`config.mk`:
```
export PLATFORM = asap7
export DESIGN_NAME = ram_dp_hs
export DESIGN_NICKNAME = d
export VERILOG_FILES = /design/src/rtl/ram_dp_hs.sv
export SDC_FILE = /design/constraint.sdc
export NUM_CORES = 1
export LEC_CHECK = 0
export BUFFER_PORTS_ARGS = -buffer_cell BUFx2_ASAP7_75t_R
export CORE_MARGIN = 0.75
export CORE_UTILIZATION = 40
export CORNER = BC
export DETAILED_ROUTE_END_ITERATION = 12
export GPL_TIMING_DRIVEN = 0
export MAX_ROUTING_LAYER = M5
export PLACE_DENSITY_LB_ADDON = 0.08
export SETUP_SLACK_MARGIN = 20.0
export SYNTH_ARGS = -nofsm -noshare
export SYNTH_HDL_FRONTEND = slang
export SYNTH_SLANG_ARGS = --single-unit
```
`constraint.sdc`:
```
# times in ps, capacitances in fF
create_clock -name clock -period 200 [get_ports clock]
set_input_delay 40 -clock clock [delete_from_list [all_inputs] [get_ports clock]]
set_output_delay 40 -clock clock [all_outputs]
set_load 0.5 [all_outputs]
```
`src/rtl/ram_dp_hs.sv`:
```
// rtl/ram_dp_hs.sv - parametrised simple dual-port RAM with handshakes, lane mask and post-reset clear sweep
//
// Ports:
//   clock       sole clock, rising edge
//   reset       synchronous active-high reset
//   write       write request (accepted when WriteReady is high)
//   WriteAddr   write word address
//   WriteData   write data
//   WriteMask   per-lane write enables, bit i covers WriteData[i*LANE_W +: LANE_W]
//   WriteReady  high when a write can be accepted (RUN state)
//   read        read request (accepted every RUN cycle, no back-pressure)
//   ReadAddr    read word address
//   ReadData    read data, valid while ReadReady is high, held otherwise
//   ReadReady   one-cycle strobe per accepted read, READ_LAT cycles after accept
//   InitDone    high once the block is operational
module ram_dp_hs #(
  parameter int                DATA_W     = 8,
  parameter int                LANE_W     = 8,
  parameter int                ADDR_W     = 4,
  parameter int                READ_LAT   = 1,
  parameter int                INIT_CLEAR = 1,
  parameter logic [DATA_W-1:0] INIT_VALUE = '0
) (
  input  logic                       clock,
  input  logic                       reset,
  input  logic                       write,
  input  logic [ADDR_W-1:0]          WriteAddr,
  input  logic [DATA_W-1:0]          WriteData,
  input  logic [DATA_W/LANE_W-1:0]   WriteMask,
  output logic                       WriteReady,
  input  logic                       read,
  input  logic [ADDR_W-1:0]          ReadAddr,
  output logic [DATA_W-1:0]          ReadData,
  output logic                       ReadReady,
  output logic                       InitDone
);

  localparam int NLANE = DATA_W / LANE_W;
  localparam int DEPTH = 1 << ADDR_W;

  typedef enum logic {INIT, RUN} state_t;

  state_t              state;
  logic [ADDR_W-1:0]   sweep_cnt;
  logic [DATA_W-1:0]   mem [DEPTH];

  logic                wr_acc;
  logic                rd_acc;
  logic                sweep_we;
  logic [DATA_W-1:0]   wr_merged;
  logic [DATA_W-1:0]   rd_word;

  logic                pipe_v [READ_LAT];
  logic [DATA_W-1:0]   pipe_d [READ_LAT];

  // Requests are only honoured in RUN; a request coinciding with reset is dropped.
  assign wr_acc   = (state == RUN) && write && !reset;
  assign rd_acc   = (state == RUN) && read && !reset;
  assign sweep_we = (state == INIT) && (INIT_CLEAR != 0) && !reset;

  // Merge masked lanes of the new data over the currently stored word.
  always_comb begin
    wr_merged = mem[WriteAddr];
    for (int l = 0; l < NLANE; l++) begin
      if (WriteMask[l]) begin
        wr_merged[l*LANE_W +: LANE_W] = WriteData[l*LANE_W +: LANE_W];
      end
    end
  end

  // Write-first: a same-edge write to the read address is forwarded into the read.
  assign rd_word = (wr_acc && (WriteAddr == ReadAddr)) ? wr_merged : mem[ReadAddr];

  // Storage has no reset so contents survive a reset when no sweep is configured.
  always_ff @(posedge clock) begin
    if (sweep_we) begin
      mem[sweep_cnt] <= INIT_VALUE;
    end else if (wr_acc) begin
      mem[WriteAddr] <= wr_merged;
    end
  end

  always_ff @(posedge clock) begin
    if (reset) begin
      state      <= INIT;
      sweep_cnt  <= '0;
      WriteReady <= 1'b0;
      InitDone   <= 1'b0;
    end else begin
      case (state)
        INIT: begin
          // The sweep writes the last address on the same edge that enters RUN.
          if ((INIT_CLEAR == 0) || (sweep_cnt == ADDR_W'(DEPTH - 1))) begin
            state      <= RUN;
            WriteReady <= 1'b1;
            InitDone   <= 1'b1;
          end else begin
            sweep_cnt <= sweep_cnt + 1'b1;
          end
        end
        RUN: begin
          state      <= RUN;
          WriteReady <= 1'b1;
          InitDone   <= 1'b1;
        end
        default: begin
          state      <= INIT;
          WriteReady <= 1'b0;
          InitDone   <= 1'b0;
        end
      endcase
    end
  end

  // Read pipeline: data is captured at accept; each stage only moves data along
  // with a valid token so the final stage holds the last returned word.
  always_ff @(posedge clock) begin
    if (reset) begin
      for (int k = 0; k < READ_LAT; k++) begin
        pipe_v[k] <= 1'b0;
        pipe_d[k] <= '0;
      end
    end else begin
      pipe_v[0] <= rd_acc;
      if (rd_acc) begin
        pipe_d[0] <= rd_word;
      end
      for (int k = 1; k < READ_LAT; k++) begin
        pipe_v[k] <= pipe_v[k-1];
        if (pipe_v[k-1]) begin
          pipe_d[k] <= pipe_d[k-1];
        end
      end
    end
  end

  assign ReadReady = pipe_v[READ_LAT-1];
  assign ReadData  = pipe_d[READ_LAT-1];

endmodule

```
# [Word-level counts from Yosys, hierarchy flattened]
# Memories as Yosys holds them, arrays and structs flattened.
# Cells that the tools add are included.
[op_classes] add_sub_neg=1 n_mul=0 n_div=0 n_lt_le_gt_ge=0 n_eq_ne=3 n_shift=0 n_mux=24 bitwise_logic=2 n_reduce_logical=11
[op_table] cell="8-bit 2-to-1 mux" count=4
[op_table] cell="1-bit 2-to-1 mux" count=17
[op_table] cell="8-bit OR reduction" count=2
[op_table] cell="1-bit logical AND" count=6
[op_table] cell="4-bit by 1-bit adder with 4-bit output, second input constant" count=1
[op_table] cell="4-bit equality test" count=1
[op_table] cell="4-bit equality test, second input constant" count=1
[op_table] cell="4-bit 2-to-1 mux" count=1
[op_table] cell="1-bit case mux with 2 select lines" count=2
[op_table] cell="2-bit by 1-bit inequality test with 1-bit output, second input constant" count=1
[op_table] cell="1-bit inverter" count=2
[op_table] cell="2-bit AND reduction" count=1
[op_table] cell="1-bit logical NOT" count=1
[op_table] cell="1-bit OR reduction" count=1
[totals] ff_bits=6 latchBits=0 ram_bits=137 rom_bits=0 in_bits=21 out_inout_bits=11 elab_cells=47 n_memories=3
[memory_table] name="mem" depth=16 width=8 rd=2 rd_clocked_by_memory_dff=0 write_ports=1 line_no="45" text="logic [DATA_W-1:0] mem [DEPTH];"
[memory_table] name="pipe_d" depth=1 width=8 rd=1 rd_clocked_by_memory_dff=0 write_ports=1 line_no="54" text="logic [DATA_W-1:0] pipe_d [READ_LAT];"
[memory_table] name="pipe_v" depth=1 width=1 rd=1 rd_clocked_by_memory_dff=0 write_ports=1 line_no="53" text="logic pipe_v [READ_LAT];"

# [Logic depth before layout (Yosys ltp)]
# Gate-level depths: netlist of the first run.
[depth] depth_word=7 mapped_depth=9 depth_no_buf=6

# [Least setup slack after synthesis of the first run]
# No wires, ideal clock.
[synth_timing] kind="input -> register" start="input WriteAddr[1]" end="memory mem[14][6]" setup_time_ps=12.6 arrival_time_ps=198.3 t_required_ps=187.4 setup_slack_ps=-10.9 cell_stages=9 cell_sequence="BUFx12f BUFx12f NAND2x1 OA211x2 OA33x2 AO21x1 OAI21x1 BUFx12f OAI22x1"
[synth_between] elab_chain_cells=3 elab_cells_between_ends=4 classes_between="mux (3); memory (1)"
[synth_rtl] element="start: declaration" line_no="27" text="input logic [ADDR_W-1:0] WriteAddr,"
[synth_rtl] element="memory 16 x 8 bit"
[synth_rtl] element="8-bit 2-to-1 mux" line_no="65" text="if (WriteMask[l]) begin"
[synth_rtl] element="8-bit 2-to-1 mux (no line)"
[synth_rtl] element="end: declaration" line_no="45"
# Parallel ways exist; a longest one is shown, timed or not.

# [Worst setup path after layout of the first run]
[layout_timing] start="register state" end="memory mem[10][6]"
[layout_between] elab_chain_cells=7 elab_cells_between_ends=13 classes_between="mux (8); bitwise (1); reduce/logical (4)"
[layout_rtl] element="start: declaration" line_no="43" text="state_t state;"
[layout_rtl] element="start signal: assignment" line_no="85" text="state <= INIT;"
[layout_rtl] element="start signal: assignment" line_no="94" text="state <= RUN;"
[layout_rtl] element="start signal: assignment" line_no="102" text="state <= RUN;"
[layout_rtl] element="1-bit logical AND (2 in a row)" line_no="57" text="assign wr_acc = (state == RUN) && write && !reset;"
[layout_rtl] element="1-bit 2-to-1 mux" line_no="78" text="end else if (wr_acc) begin"
[layout_rtl] element="1-bit 2-to-1 mux" line_no="76" text="if (sweep_we) begin"
[layout_rtl] element="1-bit 2-to-1 mux (not written as such)" line_no="79" text="mem[WriteAddr] <= wr_merged;"
[layout_rtl] element="8-bit OR reduction (no line)"
[layout_rtl] element="8-bit 2-to-1 mux (no line), or another cell as far along"
# Parallel ways exist; a longest one is shown, timed or not.

==> results of run 1 <==
==> worst max-delay path: cells and delay by family (launching register included) <==
family / cells / cell delay [ps]
buffers and inverters: 4 / 60
and+or+nand+nor: 3 / 66
DFF: 1 / 39
AOI/OAI and AO/OA: 2 / 28
==> cells in the mapped netlist <==
cell                    n
AO222x2_ASAP7_75t_R     8
OR4x1_ASAP7_75t_R       1
OR3x1_ASAP7_75t_R      24
AND2x2_ASAP7_75t_R     44
AND3x1_ASAP7_75t_R     14
AOI211x1_ASAP7_75t_R    1
XNOR2x2_ASAP7_75t_R     5
BUFx3_ASAP7_75t_R       7
DFFHQNx1_ASAP7_75t_R  143
OA211x2_ASAP7_75t_R    89
OA33x2_ASAP7_75t_R     16
BUFx6f_ASAP7_75t_R      2
BUFx2_ASAP7_75t_R      49
OAI21x1_ASAP7_75t_R    11
NAND2x1_ASAP7_75t_R   113
INVx1_ASAP7_75t_R      85
AO21x1_ASAP7_75t_R     57
AO21x2_ASAP7_75t_R      1
AND3x2_ASAP7_75t_R      1
NOR2x1_ASAP7_75t_R     17
OA221x2_ASAP7_75t_R     1
AOI21x1_ASAP7_75t_R     1
NOR2x2_ASAP7_75t_R      2
BUFx4f_ASAP7_75t_R      5
AND4x1_ASAP7_75t_R      2
OR5x1_ASAP7_75t_R       3
OR2x2_ASAP7_75t_R       3
OAI22x1_ASAP7_75t_R   128
OA21x2_ASAP7_75t_R     22
AOI22x1_ASAP7_75t_R    16
OA31x2_ASAP7_75t_R      1
INVx2_ASAP7_75t_R       2
NAND3x1_ASAP7_75t_R     1
BUFx12f_ASAP7_75t_R    12
INVx3_ASAP7_75t_R       1
==> sequential cells by signal, indices dropped and copies added (netlist names) <==
| register | cells |
|---|---|
| pipe_v | 1 |
| pipe_d | 8 |
| state | 1 |
| mem | 128 |
| InitDone | 1 |
| sweep_cnt | 4 |
==> routing by layer <==
layer / part of all wire (%) / routed length, um / track usage, % / vias to the layer above
M1: - / - / - / 3543
M2: 41 / 1670 / 35.3 / 5677
M3: 47 / 1920 / 27.4 / 671
M4: 9.7 / 393 / 3.69 / 62
M5: 1.6 / 66 / 2.49 / 0
M6: 0 / 0 / - / 0
M7: 0 / 0 / - / -
==> logic make-up (layout without fill, tap and decap cells) <==
kind of cell,after synthesis,after routing,synth area share (%)
xor gates and xnor gates,5,5,0.673
DFF,143,143,35.0
and+or+nand+nor,225,225,16.8
AOI/OAI and AO/OA,352,352,37.3
buffers and inverters,163,334,10.2
==> area by class of cell <==
type	count	area share, %
Clock inverter	6	0.397
Inverter	88	2.72
Tap cell	126	2.50
Buffer	75	6.72
Timing Repair Buffer	139	9.58
Multi-Input combinational cell	582	45.7
Clock buffer	26	4.01
Sequential cell	143	28.4
==> stage by stage <==
stage	total power, W	hold slack [ps]	std cells	TNS (ps)
2_1_floorplan	0.00205	34.4	888	-760
3_5_place_dp	0.00219	35.4	1039	-7763
5_1_grt	0.00375	0.831	1185	-1244
4_1_cts	0.00363	1.34	1157	-734
3_3_place_gp	0.00219	35.2	1039	-7870
6_report	0.00368	3.95	1185	-688
==> worst paths after layout <==
path	startpoint	end	slack [ps]	cells past startpoint
setup / recovery	state	mem[10][6]	-14	9
hold / removal	read	pipe_v[0]	4	3
setup reg to reg	state	mem[10][6]	-14	9
hold reg to reg	mem[4][6]	mem[4][6]	36	1
==> where the power goes <==
part           switching, W  internal, W
clock network      0.000483     0.000858
registers          0.000119      0.00131
logic              0.000453     0.000457
total               0.00105      0.00262
==> repair_timing <==
action | in CTS | in global routing
gates resized for setup | 65 | 12
gates cloned | 5 | 0
endpoints found under the setup margin | 132 | 137
hold buffers | 1 | 0
pin swaps | 60 | 46
endpoints found under the hold margin | 2 | 0
setup buffers | 80 | 28
==> impl_summary.log, run 1 <==
INFO  metric final_max_slew_viol_count = 0
INFO  metric cts_tree = done
INFO  metric clock_latency_late_sink = 65 ps
INFO  metric finalHoldViolCount = 0
INFO  metric worst_slew_pin_slew = 76.5 ps
INFO  metric gpl.final_weighted_congestion = between 0.6 and 0.7
INFO  metric syn2layout_area_growth = 23.4%
INFO  metric n_fill_cell = about 1500
INFO  metric mostFrequentLayoutCells = 143 x DFFHQNx1_ASAP7_75t_R, 128 x OAI22x1_ASAP7_75t_R, 106 x NAND2x1_ASAP7_75t_R
INFO  metric timing.fmax = 4.68 GHz
INFO  metric route.detailed.vias_per_inst = ~8.4
INFO  metric pre_cts_slack = -76.7 ps
INFO  metric detail-route-antenna-nets = 0
INFO  metric maxSlewHeadroom = 76.1%
INFO  metric grt_pass1_wl = ~5.6 mm
INFO  metric worstPathCellList = BUFx6f > INVx6 > OR2x2 > AO21x1 > OR3x1 > BUFx6f > OR3x1 > BUFx6f > OAI22x1
INFO  metric timing.final.setup_violations = 98
INFO  metric drc_violation_count_after_routing = 0
INFO  metric post_synth_instance_area = around 120 um2
INFO  metric drive_gt1_share = ~44%
INFO  metric cts_buffers = 17
INFO  metric floorplan.die_area = roughly 350 um2
INFO  metric critical-path-slowest-cell = DFFHQNx1_ASAP7_75t_R
INFO  metric layout_min_cycle_time = between 200 and 250 ps
INFO  metric maximum_number_of_pins_on_one_net_before_global_route_repair = 17
INFO  metric clock_tree_sinks = between 100 and 150
INFO  metric run_status = finished with violations
INFO  metric multi_input_area = about 67 um2
INFO  metric critical_path_arrival = approximately 260 ps
INFO  metric pin_count = 32
INFO  metric synth_area_leaders = DFFHQNx1_ASAP7_75t_R 35%, OAI22x1_ASAP7_75t_R 16%, OA211x2_ASAP7_75t_R 8.7%, NAND2x1_ASAP7_75t_R 8.3%, AO21x1_ASAP7_75t_R 4.2%
INFO  metric postLayoutSetupSlackWorst = -13.6 ps
INFO  metric critical_path.most_common_cell = BUFx6f_ASAP7_75t_R
INFO  metric cp_data_required_time = roughly 250 ps
INFO  metric endpoint_kind = register
INFO  metric grt_util_all_layers = between 10% and 20%
INFO  metric routed_wire_length_per_instance = ~3.4 um
INFO  metric timing.critical_path.fanout_max = 8
INFO  metric max_cap_viol_count = 0
INFO  metric cts.path.max_buffers = 2
INFO  metric row_count = 63
INFO  metric failed_checks = setup timing
INFO  metric skew_final = 4.28 ps
INFO  metric finish.net_count = 1067
INFO  metric die_width = ~19 um
INFO  metric post-synth-top-area-fraction = between 30% and 40%
INFO  metric num_vias = 9953
INFO  metric worst_setup_path_start_kind = register
INFO  metric h-tree-depth = 4
INFO  metric globalRoute.totalOverflow = 0
INFO  metric drt_wl_total = between 4 and 5 mm
INFO  metric cts.root.buffer_cell = BUFx4_ASAP7_75t_R
INFO  metric postSynthAreaPerCell = between 0.1 and 0.15 um2
INFO  metric die_height = about 19 um
INFO  metric synth.net_count = 909
INFO  metric critical_path.max_stage_delay = 39 ps
INFO  metric post_synthesis_instance_total = ~890
INFO  metric port-buffer-count = 25
INFO  metric drt_pass1_iterations = 4
INFO  metric detail_route.iter0.violations = approximately 420
INFO  metric hp-class = input pin to register
INFO  metric yosys.cell_types.count = 35
INFO  metric power_per_cell_area = 25000 mW/mm2
INFO  metric core-area = between 200 and 300 um2
INFO  metric setup_repair_after_global_routing_missed_its_margin = true
INFO  metric post-route-cell-area = between 100 and 150 um2
INFO  metric final_common_cell = DFFHQNx1_ASAP7_75t_R
INFO  metric initial_core_util = just over 40%
INFO  metric cts.reportedPaths.clkPinSlew = around 14 ps
INFO  metric leakagePower = ~110 nW
INFO  metric ff_latch_area = ~42 um2
INFO  metric placed_cell_area = between 100 and 150 um2
INFO  metric yosys_warnings = 1
INFO  metric ir_worst_vdd = 8.96 mV
INFO  metric vias_in_the_first_global_route = ~8400
INFO  metric dp.final_hpwl = roughly 2.7 mm
INFO  metric fin_crit_sh = 107%
INFO  metric synth-seq-area-share = a little over a third
INFO  metric fin_util = approximately half
INFO  metric crit_type = register to register
INFO  metric post-synth-top-area-cell = DFFHQNx1_ASAP7_75t_R
INFO  metric yosys_register_bits = around 140
INFO  metric antenna-diode-count = 0
(Power assumes the default switching activity.)
==> run 2: changes to the inputs <==
--- a/config.mk
+++ b/config.mk
@@ -6,7 +6,7 @@
 export NUM_CORES = 1
 export LEC_CHECK = 0
 export BUFFER_PORTS_ARGS = -buffer_cell BUFx2_ASAP7_75t_R
-export CORE_MARGIN = 0.75
+export CORE_MARGIN = 1
 export CORE_UTILIZATION = 40
 export CORNER = BC
 export DETAILED_ROUTE_END_ITERATION = 12
==> run 2 against run 1 <==
The run still ends with setup timing unresolved. Worst hold slack gained 0.87 ps. Cell area fell by 3.9%. Maximum frequency shrank 0.25%. Setup slack lost 0.54 ps. Combinational power is 13% lower. First-iteration DRC count down 11%. Sequential share of layout area increased by 1.2 points. Non-clock buffer count fell by 48. Global-route usage is 1.8 points lower. Final cell count shrank 4.1%. Highest routed layer unchanged.
==> impl_summary.log, run 2 (synthesized netlist as in run 1, its figures left out) <==
INFO  metric run_status = finished with violations
INFO  metric failed_checks = setup timing
INFO  metric skew_final = 5.01 ps
INFO  metric critical_path.most_common_cell = BUFx6f_ASAP7_75t_R
INFO  metric power_per_cell_area = ~24000 mW/mm2
INFO  metric seq_power_share = 42.2%
INFO  metric pre_cts_slack = -74.9 ps
INFO  metric critical_path_arrival = 264 ps
INFO  metric postLayoutSetupSlackWorst = -14.2 ps
INFO  metric cts.reportedPaths.clkPinSlew = 12 ps
INFO  metric grt_pass1_wl = 5.40 mm
INFO  metric route.detailed.vias_per_inst = 8.53
INFO  metric cp_data_required_time = between 200 and 250 ps
INFO  metric worstPathCellList = BUFx6f > INVx6 > OR2x2 > AO21x1 > OR3x1 > BUFx6f > OR3x1 > BUFx6f > OAI22x1
INFO  metric vias_in_the_first_global_route = just over 8000
INFO  metric grt_util_all_layers = between 10% and 20%
INFO  metric syn2layout_area_growth = 18.5%
INFO  metric floorplan.die_area = 371 um2
INFO  metric cts.root.buffer_cell = BUFx4_ASAP7_75t_R
INFO  metric drc_violation_count_after_routing = 0
INFO  metric clock_tree_sinks = between 100 and 150
INFO  metric routed_wire_length_per_instance = 3.44 um
INFO  metric final_common_cell = DFFHQNx1_ASAP7_75t_R
INFO  metric final_max_slew_viol_count = 0
INFO  metric cts.path.max_buffers = 2
INFO  metric layout_min_cycle_time = 214 ps
INFO  metric worst_setup_path_start_kind = register
INFO  metric power_switching = ~0.001 W
INFO  metric gpl.final_weighted_congestion = 0.729
INFO  metric endpoint_kind = register
INFO  metric critical-path-slowest-cell = DFFHQNx1_ASAP7_75t_R
INFO  metric finalHoldViolCount = 0
INFO  metric worst_path_bufs_invs = 4
INFO  metric drt_wl_total = roughly 3.9 mm
INFO  metric grt.m2_usage = 31.7%
INFO  metric grtUsagem4 = 4.24%
INFO  metric largest_reg_flops = roughly 130
INFO  metric power_frac_clock = around a third
INFO  metric timing.critical_path.fanout_max = 8
INFO  metric global_route.peak_usage_layer = M2
INFO  metric fin_util = ~48%
INFO  metric port-buffer-count = 25
INFO  metric row_count = 63
INFO  metric num_vias = between 9000 and 10000
INFO  metric hp-class = input pin to register
INFO  metric placedCellCount = roughly 1000
INFO  metric mostFrequentLayoutCells = 143 x DFFHQNx1_ASAP7_75t_R, 128 x OAI22x1_ASAP7_75t_R, 107 x NAND2x1_ASAP7_75t_R
INFO  metric overall_power = between 0.003 and 0.004 W
INFO  metric detail-route-antenna-nets = 0
INFO  metric globalRoutem3Util = approximately a quarter
INFO  metric leakagePower = approximately 100 nW
INFO  metric max_cap_viol_count = 0
INFO  metric layoutNonFillerInstCount = between 1000 and 1500
INFO  metric fin_crit_sh = 107%
INFO  metric timing.final.setup_violations = roughly 100
INFO  metric layout_top_registers = mem (128), pipe_d (8), sweep_cnt (4)
INFO  metric drive_gt1_share = 41.4%
INFO  metric crit_type = register to register
INFO  metric pin_count = 32
INFO  metric antenna-diode-count = 0
INFO  metric placed_cell_area = 127 um2
INFO  metric maxSlewHeadroom = approximately 76%
INFO  metric path_delay_family = simple AND/OR/NAND/NOR gates
INFO  metric die_width = around 19 um
INFO  metric globalRoute.totalOverflow = 0
INFO  metric comb_power_share = about 23%
INFO  metric detail_route.iter0.violations = 374
INFO  metric internal_power = roughly 0.0024 W
INFO  metric h-tree-depth = 4
INFO  metric drt_pass1_iterations = 4
INFO  metric dp.final_hpwl = ~2.7 mm
INFO  metric die_height = 19.3 um
INFO  metric initial_core_util = 40.6%
INFO  metric timing.fmax = 4.67 GHz
INFO  metric critical_path.max_stage_delay = around 39 ps
INFO  metric worst_slew_pin_slew = 75.6 ps
INFO  metric core-area = roughly 300 um2
INFO  metric setup_repair_after_global_routing_missed_its_margin = true
INFO  metric cts_buffers = 17
INFO  metric top_register_by_number_of_flip_flops = mem
INFO  metric maximum_number_of_pins_on_one_net_before_global_route_repair = 17
INFO  metric cts_tree = done
INFO  metric n_fill_cell = 1552
INFO  metric clock_latency_late_sink = ~66 ps
INFO  metric power_switching_share = roughly 29%
INFO  metric ir_worst_vdd = ~9.0 mV
INFO  metric post-route-cell-area = around 140 um2
INFO  metric finish.net_count = 1019
[run 2: cell count changes in the layout (fill, tap and decap cells not counted), moves of 2 or more]
cell                previous run  this run
AO21x1_ASAP7_75t_R            54        56
AO21x2_ASAP7_75t_R             4         2
BUFx12_ASAP7_75t_R             7         4
BUFx24_ASAP7_75t_R             4         2
BUFx3_ASAP7_75t_R             91        51
BUFx6f_ASAP7_75t_R            49        44
INVx3_ASAP7_75t_R              3         6
INVx6_ASAP7_75t_R              3         1
[run 2: layer usage]
| metal | up-vias | wire, um |
|---|---|---|
| M5 | 0 | 36 |
| M4 | 42 | 396 |
| M3 | 681 | 1830 |
| M6 | 0 | 0 |
| M1 | 3446 | - |
| M2 | 5521 | 1650 |
| M7 | - | 0 |
[run 2: path summary, 6_finish.rpt]
check | from | slack, ps | depth (start not counted) | endpoint
setup / recovery | state | -14 | 9 | mem[10][7]
hold / removal | read | 5 | 3 | pipe_v[0]
setup reg to reg | state | -14 | 9 | mem[10][7]
hold reg to reg | mem[4][3] | 35 | 1 | mem[4][3]
[run 2: what timing repair did]
item | in CTS | in global routing
pin swaps | 54 | 14
gates cloned | 2 | 0
hold buffers | 1 | 0
endpoints found under the setup margin | 135 | 137
gates resized for setup | 52 | 1
endpoints found under the hold margin | 1 | 0
setup buffers | 61 | 2
[run 2: cell type report]
| class | instances | area [um2] | share of cell area, % |
|---|---|---|---|
| Clock buffer | 25 | 5.13 | 3.64 |
| Inverter | 88 | 3.99 | 2.83 |
| Clock inverter | 6 | 0.467 | 0.330 |
| Buffer | 75 | 10.0 | 7.09 |
| Timing Repair Buffer | 91 | 9.13 | 6.46 |
| Sequential cell | 143 | 41.7 | 29.5 |
| Tap cell | 126 | 3.67 | 2.60 |
| Multi-Input combinational cell | 582 | 67.1 | 47.5 |
[run 2: worst register-to-register path, delay by kind of cell, from the launching register on]
| family | cells | stage delay [ps] |
|---|---|---|
| flip-flops | 1 | 39 |
| AND/OR/NAND/NOR | 3 | 68 |
| buffers and inverters | 4 | 64 |
| AO/OA/AOI/OAI | 2 | 30 |
[run 2: per-stage QoR]
step	TNS (ps)	hold WS, ps
2_1_floorplan	-760	34.4
3_3_place_gp	-7869	35.2
3_5_place_dp	-7753	35.4
4_1_cts	-669	1.51
5_1_grt	-1305	1.16
6_report	-622	4.82
[run 2: power by group through the flow]
stage	registers (W)	clock network [W]	logic [W]
floorplan	0.00147	0	0.000577
global placement	0.00149	0	0.000695
detailed placement	0.00149	0	0.000693
CTS	0.00145	0.00119	0.000776
global route	0.00145	0.00123	0.000812
finish	0.00145	0.00119	0.000793
==> run 3: changes to the inputs <==
--- a/config.mk
+++ b/config.mk
@@ -7,7 +7,7 @@
 export LEC_CHECK = 0
 export BUFFER_PORTS_ARGS = -buffer_cell BUFx2_ASAP7_75t_R
 export CORE_MARGIN = 1
-export CORE_UTILIZATION = 40
+export CORE_UTILIZATION = 50
 export CORNER = BC
 export DETAILED_ROUTE_END_ITERATION = 12
 export GPL_TIMING_DRIVEN = 0
==> run 3 against run 2 <==
The flow still finishes with violations (setup timing). Die area fell by 18%. Critical path depth fell by 1. Wire length fell by 3.6%.
==> impl_summary.log, run 3 (synthesized netlist as in run 1, its figures left out) <==
INFO  metric run_status = finished with violations
INFO  metric failed_checks = setup timing
INFO  metric final.hold.worst_slack = ~1.6 ps
INFO  metric fin_crit_sh = 107%
INFO  metric drive_gt1_share = 43.3%
INFO  metric h-tree-depth = 4
INFO  metric drc_violation_count_after_routing = 0
INFO  metric cts.reportedPaths.clkPinSlew = roughly 14 ps
INFO  metric cp_data_required_time = about 250 ps
INFO  metric largest_reg_flops = 128
INFO  metric grt_util_all_layers = between 10% and 20%
INFO  metric detail-route-antenna-nets = 0
INFO  metric globalRoutem3Util = between 20 and 30%
INFO  metric mostFrequentLayoutCells = 142 x DFFHQNx1_ASAP7_75t_R, 128 x OAI22x1_ASAP7_75t_R, 108 x NAND2x1_ASAP7_75t_R
INFO  metric clock_tree_sinks = about 140
INFO  metric pin_count = 32
INFO  metric grt.m2_usage = a little over a third
INFO  metric timing.fmax = roughly 4.7 GHz
INFO  metric skew_final = around 4.9 ps
INFO  metric drt_wl_total = roughly 3.8 mm
INFO  metric cts_buffers = 17
INFO  metric setup_repair_after_global_routing_missed_its_margin = true
INFO  metric power_frac_clock = 33.1%
INFO  metric clock_latency_late_sink = roughly 64 ps
INFO  metric globalRoute.totalOverflow = 0
INFO  metric power_switching = approximately 0.0011 W
INFO  metric initial_core_util = 51.2%
INFO  metric drt_pass1_iterations = 4
INFO  metric grtUsagem4 = 4.63%
INFO  metric floorplan.die_area = a little over 300 um2
INFO  metric global_route.peak_usage_layer = M2
INFO  metric final_max_slew_viol_count = 0
INFO  metric max_cap_viol_count = 0
INFO  metric vias_in_the_first_global_route = approximately 8600
INFO  metric dp.final_hpwl = approximately 2.6 mm
INFO  metric syn2layout_area_growth = 20.6%
INFO  metric cts.path.max_buffers = 2
INFO  metric ff_latch_area = 41.7 um2
INFO  metric power_per_cell_area = 23900 mW/mm2
INFO  metric worst_slew_pin_slew = roughly 77 ps
INFO  metric hp-class = input pin to register
INFO  metric maxSlewHeadroom = around three quarters
INFO  metric leakagePower = 105 nW
INFO  metric seq_power_share = between 40% and 50%
INFO  metric pre_cts_slack = -72.1 ps
INFO  metric core-area = between 200 and 250 um2
INFO  metric cts.root.buffer_cell = BUFx4_ASAP7_75t_R
INFO  metric multi_input_area = between 60 and 70 um2
INFO  metric gpl.final_weighted_congestion = around 0.75
INFO  metric die_height = 17.4 um
INFO  metric comb_power_share = about a quarter
INFO  metric detail_route.iter0.violations = about 310
INFO  metric postLayoutSetupSlackWorst = -13.1 ps
INFO  metric route.detailed.vias_per_inst = between 8 and 9
INFO  metric worst_r2r_path_depth = 8
INFO  metric internal_power = 0.00237 W
INFO  metric finish.net_count = about 1000
INFO  metric layout_top_registers = mem (128), pipe_d (8), sweep_cnt (4)
INFO  metric cts_tree = done
INFO  metric antenna-diode-count = 0
INFO  metric endpoint_kind = register
INFO  metric overall_power = 0.00343 W
INFO  metric routed_wire_length_per_instance = approximately 3.3 um
INFO  metric power_switching_share = 30.9%
INFO  metric row_count = 56
INFO  metric hold_path_depth = 3
INFO  metric n_fill_cell = approximately 1100
INFO  metric totalNegativeSetupSlack = -735 ps
INFO  metric die_width = about 17 um
INFO  metric top_register_by_number_of_flip_flops = mem
INFO  metric cts_hold_buf = 0
INFO  metric worst_setup_path_start_kind = register
INFO  metric timing.critical_path.fanout_max = 8
INFO  metric timing.final.setup_violations = between 90 and 100
INFO  metric ir_worst_vdd = 11.6 mV
INFO  metric final_common_cell = DFFHQNx1_ASAP7_75t_R
INFO  metric layout_min_cycle_time = 213 ps
INFO  metric num_vias = about 10000
INFO  metric critical_path_arrival = about 260 ps
INFO  metric maximum_number_of_pins_on_one_net_before_global_route_repair = 17
INFO  metric grt_pass1_wl = 5.36 mm
INFO  metric finalHoldViolCount = 0
INFO  metric crit_type = register to register
INFO  metric port-buffer-count = 25
[run 3: changes by cell type in the layout (fill, tap and decap cells not counted), sizes merged]
cell     previous run  this run
INV                94        96
BUF               191       217
CKINVDC             0         3
[run 3: cell type report]
cell class	instances	area share, %
Buffer	75	6.89
Sequential cell	143	29.0
Multi-Input combinational cell	582	46.7
Inverter	88	2.78
Tap cell	112	2.27
Timing Repair Buffer	121	8.19
Clock buffer	21	2.94
Clock inverter	11	1.23
[run 3: critical path, stage by stage, from the launching register on]
cell                  delay, ps
DFFHQNx1_ASAP7_75t_R         38
BUFx6f_ASAP7_75t_R           18
BUFx6f_ASAP7_75t_R           15
OR5x1_ASAP7_75t_R            34
OA21x2_ASAP7_75t_R           17
BUFx6f_ASAP7_75t_R           14
OR3x1_ASAP7_75t_R            27
BUFx6f_ASAP7_75t_R           20
OAI22x1_ASAP7_75t_R          11
[run 3: routing by layer]
layer	up-vias	routed length (um)
M2	5499	1320
M7	-	0
M5	0	92
M4	100	574
M6	0	0
M3	931	1780
M1	3507	-
[run 3: power by group through the flow]
stage / clock network (W) / registers [W] / logic (W)
final: 0.00114 / 0.00144 / 0.000861
after global routing: 0.00117 / 0.00144 / 0.000878
after CTS: 0.00113 / 0.00144 / 0.000804
after detailed placement: 0 / 0.00149 / 0.000686
after global placement: 0 / 0.00149 / 0.000683
after floorplan: 0 / 0.00147 / 0.000577
[run 3: metrics by stage]
step                      area (um2)  cells  utilization (%)
after floorplan                  121    888                -
after global placement           126   1025             54.3
after detailed placement         126   1025             54.3
after CTS                        142   1130             60.8
after global routing             144   1153             61.7
final                            144   1153             61.7
[run 3: repair_timing]
action                     4_1_cts  5_1_grt
cloned                           4        1
setup buffers                   69       22
pin swaps                       59       22
setup endpoints to repair      131      137
gates resized for setup         58        6
[run 3: worst paths after layout]
check                  from          to  slack (ps)
hold reg to reg   mem[0][7]   mem[0][7]          35
setup reg to reg      state  mem[10][6]         -13
hold / removal        reset    InitDone           2
setup / recovery      state  mem[10][6]         -13
